`src/rtl/mem_port_arbiter.sv`:
```
// Shares one memory port among IF read, LS read and EX write with request/wait/response sequencing.
// Define MEM_ARB_RR_EN for round-robin arbitration; the default build uses fixed priority EX > LS > IF.
module mem_port_arbiter #(
    parameter int ADDR_W  = 64,
    parameter int DATA_W  = 64,
    parameter int TIMEOUT = 1023
) (
    input  logic                clk,
    input  logic                rst,
    input  logic                if_req,
    input  logic [ADDR_W-1:0]   if_addr,
    output logic                if_done,
    output logic [DATA_W-1:0]   if_rdata,
    input  logic                ls_req,
    input  logic [ADDR_W-1:0]   ls_addr,
    output logic                ls_done,
    output logic [DATA_W-1:0]   ls_rdata,
    input  logic                ex_req,
    input  logic [ADDR_W-1:0]   ex_addr,
    input  logic [DATA_W-1:0]   ex_wdata,
    input  logic [DATA_W/8-1:0] ex_wmask,
    output logic                ex_done,
    output logic                err,
    output logic                mem_req,
    output logic                mem_we,
    output logic [ADDR_W-1:0]   mem_addr,
    output logic [DATA_W-1:0]   mem_wdata,
    output logic [DATA_W/8-1:0] mem_wmask,
    input  logic                mem_gnt,
    input  logic                mem_rvalid,
    input  logic [DATA_W-1:0]   mem_rdata,
    input  logic                mem_bvalid
);

    localparam int MASK_W = DATA_W / 8;
    localparam int CNT_W  = (TIMEOUT > 1) ? $clog2(TIMEOUT + 1) : 1;

    typedef enum logic [1:0] {S_IDLE, S_REQ, S_WAIT, S_RESP} state_e;
    typedef enum logic [1:0] {OWN_EX = 2'd0, OWN_LS = 2'd1, OWN_IF = 2'd2} owner_e;

    state_e              state_q, state_d;
    owner_e              owner_q, owner_d;
    logic                we_q, we_d;
    logic [ADDR_W-1:0]   addr_q, addr_d;
    logic [DATA_W-1:0]   wdata_q, wdata_d;
    logic [MASK_W-1:0]   wmask_q, wmask_d;
    logic [DATA_W-1:0]   rdata_q, rdata_d;
    logic                err_q, err_d;
    logic [CNT_W-1:0]    cnt_q, cnt_d;

    logic                grant_vld;
    owner_e              grant_sel;
    logic                done_hit;
    logic                timed_out;

    assign grant_vld = ex_req | ls_req | if_req;

    // Only the response matching the latched direction can finish a transfer.
    assign done_hit  = we_q ? mem_bvalid : mem_rvalid;
    assign timed_out = (TIMEOUT != 0) && (cnt_q == CNT_W'(TIMEOUT - 1));

`ifdef MEM_ARB_RR_EN
    owner_e rr_q, rr_d;

    // rr_q names the requester that currently holds top priority.
    always_comb begin
        grant_sel = OWN_EX;
        case (rr_q)
            OWN_LS:  grant_sel = ls_req ? OWN_LS : (if_req ? OWN_IF : OWN_EX);
            OWN_IF:  grant_sel = if_req ? OWN_IF : (ex_req ? OWN_EX : OWN_LS);
            default: grant_sel = ex_req ? OWN_EX : (ls_req ? OWN_LS : OWN_IF);
        endcase
    end

    always_comb begin
        rr_d = rr_q;
        if (state_q == S_IDLE && grant_vld) begin
            case (grant_sel)
                OWN_EX:  rr_d = OWN_LS;
                OWN_LS:  rr_d = OWN_IF;
                default: rr_d = OWN_EX;
            endcase
        end
    end

    always_ff @(posedge clk or negedge rst) begin
        if (!rst) begin
            rr_q <= OWN_EX;
        end else begin
            rr_q <= rr_d;
        end
    end
`else
    always_comb begin
        grant_sel = ex_req ? OWN_EX : (ls_req ? OWN_LS : OWN_IF);
    end
`endif

    always_comb begin
        state_d = state_q;
        owner_d = owner_q;
        we_d    = we_q;
        addr_d  = addr_q;
        wdata_d = wdata_q;
        wmask_d = wmask_q;
        rdata_d = rdata_q;
        err_d   = err_q;
        cnt_d   = cnt_q;
        case (state_q)
            S_IDLE: begin
                if (grant_vld) begin
                    owner_d = grant_sel;
                    err_d   = 1'b0;
                    rdata_d = '0;
                    state_d = S_REQ;
                    case (grant_sel)
                        OWN_EX: begin
                            we_d    = 1'b1;
                            addr_d  = ex_addr;
                            wdata_d = ex_wdata;
                            wmask_d = ex_wmask;
                        end
                        OWN_LS: begin
                            we_d    = 1'b0;
                            addr_d  = ls_addr;
                            wdata_d = '0;
                            wmask_d = '0;
                        end
                        default: begin
                            we_d    = 1'b0;
                            addr_d  = if_addr;
                            wdata_d = '0;
                            wmask_d = '0;
                        end
                    endcase
                end
            end
            S_REQ: begin
                if (mem_gnt) begin
                    state_d = S_WAIT;
                    cnt_d   = '0;
                end
            end
            S_WAIT: begin
                // A valid response in the timeout cycle still wins over the watchdog.
                if (done_hit) begin
                    state_d = S_RESP;
                    err_d   = 1'b0;
                    if (!we_q) begin
                        rdata_d = mem_rdata;
                    end
                end else if (timed_out) begin
                    state_d = S_RESP;
                    err_d   = 1'b1;
                    rdata_d = '0;
                end else begin
                    cnt_d = cnt_q + CNT_W'(1);
                end
            end
            S_RESP: begin
                state_d = S_IDLE;
            end
            default: begin
                state_d = S_IDLE;
            end
        endcase
    end

    always_ff @(posedge clk or negedge rst) begin
        if (!rst) begin
            state_q <= S_IDLE;
            owner_q <= OWN_EX;
            we_q    <= 1'b0;
            addr_q  <= '0;
            wdata_q <= '0;
            wmask_q <= '0;
            rdata_q <= '0;
            err_q   <= 1'b0;
            cnt_q   <= '0;
        end else begin
            state_q <= state_d;
            owner_q <= owner_d;
            we_q    <= we_d;
            addr_q  <= addr_d;
            wdata_q <= wdata_d;
            wmask_q <= wmask_d;
            rdata_q <= rdata_d;
            err_q   <= err_d;
            cnt_q   <= cnt_d;
        end
    end

    assign mem_req   = (state_q == S_REQ);
    assign mem_we    = we_q;
    assign mem_addr  = addr_q;
    assign mem_wdata = wdata_q;
    assign mem_wmask = wmask_q;

    assign if_done  = (state_q == S_RESP) && (owner_q == OWN_IF);
    assign ls_done  = (state_q == S_RESP) && (owner_q == OWN_LS);
    assign ex_done  = (state_q == S_RESP) && (owner_q == OWN_EX);
    assign if_rdata = if_done ? rdata_q : '0;
    assign ls_rdata = ls_done ? rdata_q : '0;
    assign err      = (state_q == S_RESP) && err_q;

endmodule

```
`config.mk`:
```
export PLATFORM = asap7
export DESIGN_NAME = mem_port_arbiter
export DESIGN_NICKNAME = d
export VERILOG_FILES = /design/src/rtl/mem_port_arbiter.sv
export SDC_FILE = /design/constraint.sdc
export NUM_CORES = 1
export LEC_CHECK = 0
export BUFFER_PORTS_ARGS = -buffer_cell BUFx4_ASAP7_75t_R
export CAP_MARGIN = 40
export CORE_ASPECT_RATIO = 1.25
export CORE_MARGIN = 0.5
export CORE_UTILIZATION = 45
export CORNER = WC
export DETAILED_ROUTE_END_ITERATION = 12
export PLACE_DENSITY = 0.85
export SLEW_MARGIN = 20
export SYNTH_ARGS = -nofsm -noshare
export SYNTH_HDL_FRONTEND = slang
export SYNTH_SLANG_ARGS = --single-unit
```
`constraint.sdc`:
```
# times in ps, capacitances in fF
create_clock -name clk -period 1190 [get_ports clk]
set_input_delay 357 -clock clk [delete_from_list [all_inputs] [get_ports clk]]
set_output_delay 357 -clock clk [all_outputs]
set_load 3 [all_outputs]
```
==> results of run 1 <==
[power breakdown]
part / switching (mW) / internal [mW]
clock network: 0.0576 / 0.0564
logic: 0.244 / 0.257
registers: 0.0501 / 0.273
total: 0.351 / 0.586
[routing by layer]
metal	vias up	routed length (um)
M1	5605	-
M2	7829	1530
M3	1417	2370
M4	239	882
M5	0	252
M6	0	0
M7	-	0
[final cells by class]
cell class	count	area share, %
Multi-Input combinational cell	805	30.0
Sequential cell	216	33.0
Clock inverter	5	0.182
Tie cell	216	3.80
Tap cell	162	1.90
Inverter	219	3.88
Clock buffer	14	1.58
Timing Repair Buffer	621	25.6
[registers in the layout, summed over array words and instances, names as in the netlist]
name       count
cnt_q         10
state_q        2
mem_we         1
owner_q        2
rdata_q       64
mem_addr      64
mem_wmask      8
err_q          1
mem_wdata     64
[cell usage after synthesis, drive strengths merged, types with 3 or more instances]
library cell and count:
BUF 101, OA211 65, AND3 79, NAND2 10
AND2 70, AOI21 3, OAI21 4, AND5 3
AO21 273, OA21 64, DFFASRHQN 216, NOR2 138
OR2 68, OR4 9, OR3 7, INV 219
[worst reg2reg max path, delay by kind of cell, from the launching register on]
kind	cells	stage delay (ps)
AND/OR/NAND/NOR	2	273
flip-flops	1	135
buffers and inverters	1	105
AO/OA/AOI/OAI	2	87
[worst paths after layout]
| path | slack (ps) | startpoint | endpoint | cells after the start |
|---|---|---|---|---|
| worst max register to register | 555 | state_q[0] | mem_addr[7] | 5 |
| worst min-delay path | 82 | err_q | err_q | 1 |
| min in group asynchronous | 244 | rst | rdata_q[17] | 1 |
| max in group asynchronous | 715 | rst | rdata_q[10] | 2 |
| worst min register to register | 82 | err_q | err_q | 1 |
| worst max-delay path | 275 | state_q[0] | ls_rdata[27] | 4 |
[metrics by stage]
| stage | util [%] | power [mW] | hold WS (ps) | setup slack, ps | instances |
|---|---|---|---|---|---|
| after detailed placement | 63.4 | 0.824 | 82.9 | 299 | 2237 |
| after global routing | 64.7 | 0.972 | 85.9 | 252 | 2258 |
| after floorplan | - | 0.674 | 78.8 | 484 | 1557 |
| final | 64.7 | 0.940 | 82.4 | 275 | 2258 |
| after CTS | 64.6 | 0.938 | 82.3 | 281 | 2256 |
| after global placement | 63.4 | 0.817 | 80.7 | 312 | 2237 |
[logic make-up after synthesis]
group / count (synthesis)
compound gates: 415
simple gates: 390
buf+inv: 320
flops: 216
other cells: 1
==> impl_metrics.csv, run 1 <==
group,metric,value,unit
run_status,outcome,"finished, final reports clean",
critical_path,max_stage_delay,135,ps
critical_path,path_class,"reg2out",
finish,diodes,0,
die,ios,606,
placement,placed_area,244,sq um
sta,finalCritPeriodShare,76.9,%
logic_synthesis,synth_top_area_share,47.0,%
detailed_routing,vias,15090,
detailed_routing,wire_per_inst,2.23,um
worst_hold_path,min_path_type,"reg2reg",
clocking,cts-root-buf,"BUFx8",
finish,drive_gt1_share,43.8,%
logic_synthesis,synth_fa_ha_area_share,0,%
global_routing,grt_use_m2,29.8,%
clocking,cts_buffer_depth,3,
finish,final_common_cell,"BUFx4",
clocking,htreeDepth,1,
logic_synthesis,postSynthAreaPerCell,0.130,sq um
detailed_routing,viasPerCell,6.68,
global_routing,busiest_layer,"M2",
global_routing,gr-usage-m4,7.15,%
sta,timing.fmax,1090,MHz
logic_synthesis,synth_seq_cells,216,
power_and_ir_drop,power_density,3790,nW/um^2
logic_synthesis,ys_warn_count,1,
critical_path,path_cells,"OR4x1 > BUFx5 > NOR2x1 > BUFx4",
clocking,insertion_delay,114,ps
global_routing,grt_max_degree,79,
sta,hold_violations,0,
die,row_count,81,
critical_path,cp_num_buf_inv,2,
logic_synthesis,synth_xor_area_share,0,%
detailed_routing,drcViolationCount,0,
logic_synthesis,async_flop_share,100,%
finish,layout_common_cells,"BUFx4 (603), AO21x1 (273), INVx1 (216), DFFASRHQNx1 (216), TIEHIx1 (216)",
finish,fin_nets,2428,
sta,rsz0062_at_grt,"false",
die,core_area,384,sq um
clocking,cts_setup_buffers,0,
critical_path,crit_path_top_delay_cell,"DFFASRHQNx1",
logic_synthesis,synth-simple-area-share,19.9,%
critical_path,crit_path_start_kind,"register",
global_routing,grtUsageTotal,13.8,%
job,max-cap-violations,0,
finish,register_area,81.9,sq um
logic_synthesis,synth-seq-area-share,47.0,%
sta,max_slew_margin,18.1,%
clocking,cts_sinks,216,
sta,fin_setup_tns,0,ps
placement,io_buffers,605,
clocking,cts_tree,"built",
logic_synthesis,syn-cell-area,174,sq um
critical_path,crit_arrival,558,ps
sta,clock_skew,10.3,ps
placement,hpwl,3930,um
global_routing,grt_pass1_wl,7560,um
die,start_util,45.4,%
logic_synthesis,ys_types,34,
critical_path,path_max_fanout,65,
clocking,cts.repair.resized,0,
logic_synthesis,synth_comb_area_leader,"compound AO/OA/AOI/OAI gates",
clocking,cts_buffers,13,
sta,min_period,915,ps
finish,nFillCells,1951,
logic_synthesis,synth-compound-area-share,22.9,%
clocking,hold_buffers,0,
sta,setup_viol,0,
placement,gp_congestion,0.627,
finish,multiInputGateArea,74.6,sq um
logic_synthesis,synth_top_cell_by_area,"DFFASRHQNx1",
power_and_ir_drop,ir_drop,1.83,mV
sta,slew_violations,0,
critical_path,path_delay_family,"buffers and inverters",
sta,worst_pin_slew,262,ps
finish,syn_to_final_growth,42.4,%
finish,fin_area,248,sq um
detailed_routing,drtIter0Drc,406,
detailed_routing,antenna_left,0,
critical_path,required,833,ps
critical_path,worstSetupEndpointType,"primary output",
die,die_height,23.0,um
detailed_routing,drt_first_pass_iters,4,
power_and_ir_drop,p_leak,3080,nW
logic_synthesis,synthTopCellsByArea,"DFFASRHQNx1 (47%), AO21x1 (14%), NOR2x1 (6.9%), INVx1 (5.4%), OA211x2 (4.3%)",
global_routing,first_global_vias,14079,
logic_synthesis,ys.flop_type,"DFFASRHQNx1",
global_routing,grt.overflow.total,0,
global_routing,m3_usage,27.6,%
die,die_area,428,sq um
detailed_routing,wirelength,5030,um
logic_synthesis,postSynthCellCount,1342,
die,chipWidth,18.6,um
clocking,path_clk_slew,23,ps
No activity file was read; power rests on OpenSTA's default activity.
==> run 2, diff against run 1 <==
--- a/config.mk
+++ b/config.mk
@@ -5,6 +5,7 @@
 export SDC_FILE = /design/constraint.sdc
 export NUM_CORES = 1
 export LEC_CHECK = 0
+export ABC_AREA = 1
 export BUFFER_PORTS_ARGS = -buffer_cell BUFx4_ASAP7_75t_R
 export CAP_MARGIN = 40
 export CORE_ASPECT_RATIO = 1.25
==> constraint.sdc (replaced) <==
# times in ps, capacitances in fF
create_clock -name clk -period 921 [get_ports clk]
set_input_delay 276.3 -clock clk [delete_from_list [all_inputs] [get_ports clk]]
set_output_delay 276.3 -clock clk [all_outputs]
set_load 3 [all_outputs]
==> run 2 against run 1 <==
Compared with the run above: non-clock buffer count up 15; sequential power increased by 1%; critical endpoint is now ls_rdata[59]; core utilization grew 0.11 points; largest cell class is now multi-input combinational cells.
==> impl_metrics.csv, run 2 <==
group,metric,value,unit
run_status,outcome,"finished, final reports clean",
die,die_height,23.7,um
logic_synthesis,yosysMostFrequentCell,"INVx1",
logic_synthesis,synth-seq-area-share,44.2,%
finish,syn_to_final_growth,41.7,%
logic_synthesis,synth_top_cell_by_area,"DFFASRHQNx1",
global_routing,grt.overflow.total,0,
critical_path,r2r-start,"state_q[0]",
power_and_ir_drop,p_leak,3270,nW
clocking,cts_setup_buffers,0,
detailed_routing,drt_first_pass_iters,4,
sta,setup_ws,49.4,ps
detailed_routing,vias,15307,
clocking,cts_buffer_depth,3,
sta,setup_viol,0,
worst_hold_path,hold_start,"err_q",
critical_path,r2r_slack,217,ps
global_routing,grt_max_degree,89,
finish,drive_gt1_share,40.4,%
job,max-cap-violations,0,
critical_path,path_class,"reg2out",
logic_synthesis,synthTopCellsByArea,"DFFASRHQNx1 (44%), AND2x2 (8.7%), AO22x1 (5.9%), NAND3x1 (5.5%), INVx1 (5.2%)",
logic_synthesis,ys_types,25,
logic_synthesis,ys.flop_type,"DFFASRHQNx1",
die,chipWidth,19.2,um
die,start_util,45.7,%
power_and_ir_drop,ir_drop,2.50,mV
detailed_routing,wire_per_inst,2.19,um
finish,diodes,0,
sta,hold_violations,0,
clocking,cts_sinks,216,
logic_synthesis,synth_seq_cells,216,
die,core_area,405,sq um
finish,layout_common_cells,"BUFx4 (604), INVx1 (220), DFFASRHQNx1 (216), TIEHIx1 (216), AND2x2 (184)",
sta,clock_skew,13.6,ps
sta,slew_violations,0,
detailed_routing,drtIter0Drc,522,
clocking,cts_tree,"built",
critical_path,crit_path_start_kind,"register",
die,ios,606,
critical_path,required,645,ps
logic_synthesis,postSynthCellCount,1355,
finish,fin_cells,2288,
critical_path,reg2reg_to,"rdata_q[15]",
sta,finalCritPeriodShare,94.6,%
clocking,cts_buffers,13,
placement,gp_congestion,0.621,
critical_path,path_max_fanout,63,
finish,fin_area,263,sq um
detailed_routing,wirelength,5010,um
sta,max_slew_margin,22.8,%
finish,final_common_cell,"BUFx4",
finish,nFillCells,1972,
clocking,path_clk_slew,24,ps
worst_hold_path,hold_end,"err_q",
critical_path,reg2reg_depth,9,
clocking,insertion_delay,119,ps
worst_hold_path,min_path_type,"reg2reg",
placement,hpwl,3880,um
placement,dpl_worst_slack,174,ps
global_routing,grtUsageTotal,12.9,%
logic_synthesis,async_flop_share,100,%
worst_hold_path,min_delay_path_depth,1,
clocking,hold_buffers,0,
finish,fin_nets,2452,
logic_synthesis,ys_warn_count,1,
detailed_routing,drcViolationCount,0,
finish,register_area,81.9,sq um
critical_path,crit_arrival,595,ps
clocking,cts-root-buf,"BUFx8",
sta,timing.fmax,1150,MHz
placement,io_buffers,605,
global_routing,grt_pass1_wl,7520,um
placement,placed_area,256,sq um
sta,worst_pin_slew,247,ps
detailed_routing,viasPerCell,6.69,
die,row_count,83,
logic_synthesis,synth_top_area_share,44.2,%
logic_synthesis,synthTopCellsByCount,"INVx1 (222), DFFASRHQNx1 (216), AND2x2 (184), BUFx2 (91), AO21x1 (86)",
clocking,cts.repair.resized,0,
sta,rsz0062_at_grt,"false",
die,die_area,454,sq um
sta,fin_setup_tns,0,ps
global_routing,first_global_vias,14349,
placement,placed_cells,2257,
clocking,htreeDepth,1,
power_and_ir_drop,power_density,3970,nW/um^2
logic_synthesis,postSynthAreaPerCell,0.137,sq um
finish,multiInputGateArea,85.1,sq um
sta,min_period,872,ps
critical_path,worstSetupEndpointType,"primary output",
detailed_routing,antenna_left,0,
logic_synthesis,syn-cell-area,185,sq um
[run 2: how the worst max path moves through the flow]
stage	start	end	slack (ps)	cells past startpoint
floorplan	state_q[1]	if_rdata[54]	287	5
global placement	mem_bvalid	rdata_q[26]	181	9
detailed placement	mem_bvalid	rdata_q[22]	174	9
CTS	state_q[1]	ls_rdata[59]	57	5
global route	state_q[1]	ls_rdata[57]	30	5
finish	state_q[1]	ls_rdata[59]	49	5
[run 2: power by group]
| group | total, mW | internal (mW) | switching [mW] |
|---|---|---|---|
| Combinational | 0.567 | 0.242 | 0.322 |
| Clock | 0.149 | 0.0712 | 0.0778 |
| Sequential | 0.327 | 0.287 | 0.0391 |
[run 2: cell families after synthesis]
| kind of cell | share of synthesized area [%] |
|---|---|
| AND/OR/NAND/NOR | 25.9 |
| buffers and inverters | 9.95 |
| AO/OA/AOI/OAI | 19.7 |
| flip-flops | 44.2 |
| XOR/XNOR | 0.346 |
| other | 0.0236 |
[run 2: worst max-delay path, cell delays in order, from the launching register on]
cell and delay [ps]:
DFFASRHQNx1 134, NOR2x1 46, AND3x1 58, BUFx3 101, AND2x2 66, BUFx4 40
[run 2: area by class of cell]
type / instances / share of cell area, %
Clock buffer: 14 / 1.45
Timing Repair Buffer: 636 / 25.5
Tie cell: 216 / 3.59
Tap cell: 166 / 1.84
Multi-Input combinational cell: 806 / 32.4
Inverter: 227 / 3.83
Sequential cell: 216 / 31.2
Clock inverter: 7 / 0.250
[run 2: metrics by stage]
stage / power (mW) / hold slack (ps) / util, %
2_1_floorplan: 0.709 / 79.3 / -
3_3_place_gp: 0.871 / 82.4 / 63.0
3_5_place_dp: 0.878 / 82.5 / 63.1
4_1_cts: 1.03 / 82.3 / 64.2
5_1_grt: 1.08 / 85.9 / 64.8
6_report: 1.04 / 82.1 / 64.8
[run 2: metal layers]
metal | up-vias | wire, um | track usage (%)
M1 | 5681 | - | -
M2 | 7998 | 1610 | 29.1
M3 | 1348 | 2290 | 24.5
M4 | 280 | 814 | 6.06
M5 | 0 | 303 | 4.45
M6 | 0 | 0 | 0
M7 | - | 0 | 0
==> run 3, diff against run 2 <==
--- a/config.mk
+++ b/config.mk
@@ -5,7 +5,6 @@
 export SDC_FILE = /design/constraint.sdc
 export NUM_CORES = 1
 export LEC_CHECK = 0
-export ABC_AREA = 1
 export BUFFER_PORTS_ARGS = -buffer_cell BUFx4_ASAP7_75t_R
 export CAP_MARGIN = 40
 export CORE_ASPECT_RATIO = 1.25
@@ -13,7 +12,7 @@
 export CORE_UTILIZATION = 45
 export CORNER = WC
 export DETAILED_ROUTE_END_ITERATION = 12
-export PLACE_DENSITY = 0.85
+export PLACE_DENSITY = 0.88
 export SLEW_MARGIN = 20
 export SYNTH_ARGS = -nofsm -noshare
 export SYNTH_HDL_FRONTEND = slang
==> constraint.sdc (replaced) <==
# times in ps, capacitances in fF
create_clock -name clk -period 744 [get_ports clk]
set_input_delay 223.2 -clock clk [delete_from_list [all_inputs] [get_ports clk]]
set_output_delay 223.2 -clock clk [all_outputs]
set_load 3 [all_outputs]
==> run 3 against run 2 <==
Compared with the run above: final cell count decreased by 0.48%; sequential power increased by 58%; via count increased by 0.28%; non-clock buffer count increased by 2.
==> impl_metrics.csv, run 3 (synthesis results as in run 1) <==
group,metric,value,unit
worst_hold_path,min_path_type,"reg2reg",
sta,hold_ws,82.0,ps
critical_path,crit_path_top_delay_cell,"OR4x2",
critical_path,crit_path_start_kind,"register",
clocking,htreeDepth,1,
sta,hold_violations,0,
die,chipWidth,18.6,um
critical_path,worstSetupEndpointType,"primary output",
clocking,cts_setup_buffers,0,
sta,clock_skew,7.51,ps
sta,slew_violations,0,
job,max-cap-violations,0,
finish,layout_common_cells,"BUFx4 (603), AO21x1 (273), INVx1 (216), DFFASRHQNx1 (216), TIEHIx1 (216)",
sta,min_period,725,ps
power_and_ir_drop,p_leak,3120,nW
die,die_area,428,sq um
placement,io_buffers,605,
clocking,cts_sinks,216,
finish,diodes,0,
detailed_routing,viasPerCell,6.74,
die,ios,606,
critical_path,path_class,"reg2out",
global_routing,grt_max_degree,94,
finish,fin_nets,2445,
power_and_ir_drop,p_clk_share,12.6,%
run_status,outcome,"finished, final reports clean",
sta,timing.fmax,1380,MHz
detailed_routing,wirelength,5090,um
critical_path,path_cells,"INVx1 > OR4x2 > BUFx5 > NOR2x1 > BUFx4",
clocking,path_clk_slew,23,ps
clocking,cts_tree,"built",
detailed_routing,wire_per_inst,2.24,um
sta,rsz0062_at_grt,"false",
power_and_ir_drop,p_sw_share,37.4,%
detailed_routing,vias,15350,
power_and_ir_drop,power_density,6080,nW/um^2
finish,final_common_cell,"BUFx4",
clocking,cts-root-buf,"BUFx8",
detailed_routing,drtIter0Drc,456,
global_routing,grt.overflow.total,0,
die,die_height,23.0,um
finish,syn_to_final_growth,43.6,%
detailed_routing,antenna_left,0,
clocking,insertion_delay,114,ps
sta,setup_ws,18.5,ps
die,core_area,384,sq um
power_and_ir_drop,power_frac_comb,53.4,%
clocking,cts_buffers,13,
global_routing,grtUsageTotal,14.0,%
power_and_ir_drop,seqPwrFrac,33.9,%
global_routing,grt_pass1_wl,7670,um
die,start_util,45.4,%
critical_path,crit_arrival,502,ps
critical_path,required,521,ps
detailed_routing,drt_first_pass_iters,4,
sta,finalCritPeriodShare,97.5,%
global_routing,first_global_vias,14411,
critical_path,max_stage_delay,114,ps
critical_path,path_max_fanout,11,
power_and_ir_drop,p_int,0.949,mW
power_and_ir_drop,ir_drop,2.76,mV
sta,worst_pin_slew,203,ps
placement,gp_congestion,0.628,
detailed_routing,drcViolationCount,0,
placement,dpl_worst_slack,91.7,ps
die,row_count,81,
clocking,cts_buffer_depth,3,
sta,max_slew_margin,36.4,%
finish,drive_gt1_share,44.4,%
sta,fin_setup_tns,0,ps
finish,final_core_util,65.2,%
placement,hpwl,4000,um
power_and_ir_drop,power_switching,0.570,mW
sta,setup_viol,0,
run 3: per-stage QoR:
step | cell area, sq um | power, mW | instances
2_1_floorplan | 184 | 1.08 | 1557
3_3_place_gp | 246 | 1.32 | 2256
3_5_place_dp | 246 | 1.33 | 2256
4_1_cts | 250 | 1.52 | 2277
5_1_grt | 250 | 1.57 | 2277
6_report | 250 | 1.52 | 2277
run 3: per-layer routing:
metal / vias up / part of all wire, % / track usage, % / wire length, um
M7: - / 0 / 0 / 0
M6: 2 / 0 / 0 / 0
M5: 2 / 5.0 / 4.17 / 253
M4: 266 / 18 / 7.26 / 938
M3: 1548 / 47 / 28.0 / 2390
M2: 7891 / 30 / 30.1 / 1510
M1: 5641 / - / - / -
run 3: timing repair:
action                     in CTS  in global routing
hold endpoints to repair        0                  0
gates resized for setup         1                  1
setup endpoints to repair      26                 48
hold buffers                    0                  0
run 3: power by group through the flow:
stage | Sequential (mW) | Combinational, mW | Clock (mW)
6_report | 0.516 | 0.813 | 0.192
4_1_cts | 0.516 | 0.812 | 0.193
3_3_place_gp | 0.518 | 0.801 | 0
3_5_place_dp | 0.521 | 0.809 | 0
5_1_grt | 0.523 | 0.847 | 0.201
2_1_floorplan | 0.505 | 0.573 | 0
run 3: worst paths after layout:
kind	end	depth (start not counted)	slack (ps)	start
worst max-delay path	if_rdata[48]	5	19	owner_q[0]
worst min-delay path	err_q	1	82	err_q
worst max register to register	mem_wdata[31]	6	138	state_q[1]
worst min register to register	err_q	1	82	err_q
max in group asynchronous	rdata_q[38]	2	414	rst
min in group asynchronous	rdata_q[57]	1	116	rst
run 3: critical path: cells and delay by family (launching register included):
family,cells,cell delay [ps]
flops,1,98
simple gates,2,136
buf+inv,3,147
run 3: final cells by class:
class / count / area, sq um
sequential: 216 / 81.9
multi-input combinational: 805 / 74.7
tie: 216 / 9.45
timing repair buffer: 638 / 65.2
clock buffer: 19 / 4.61
clock inverter: 2 / 0.233
tap: 162 / 4.72
inverter: 219 / 9.62
fill: 1900 / 133
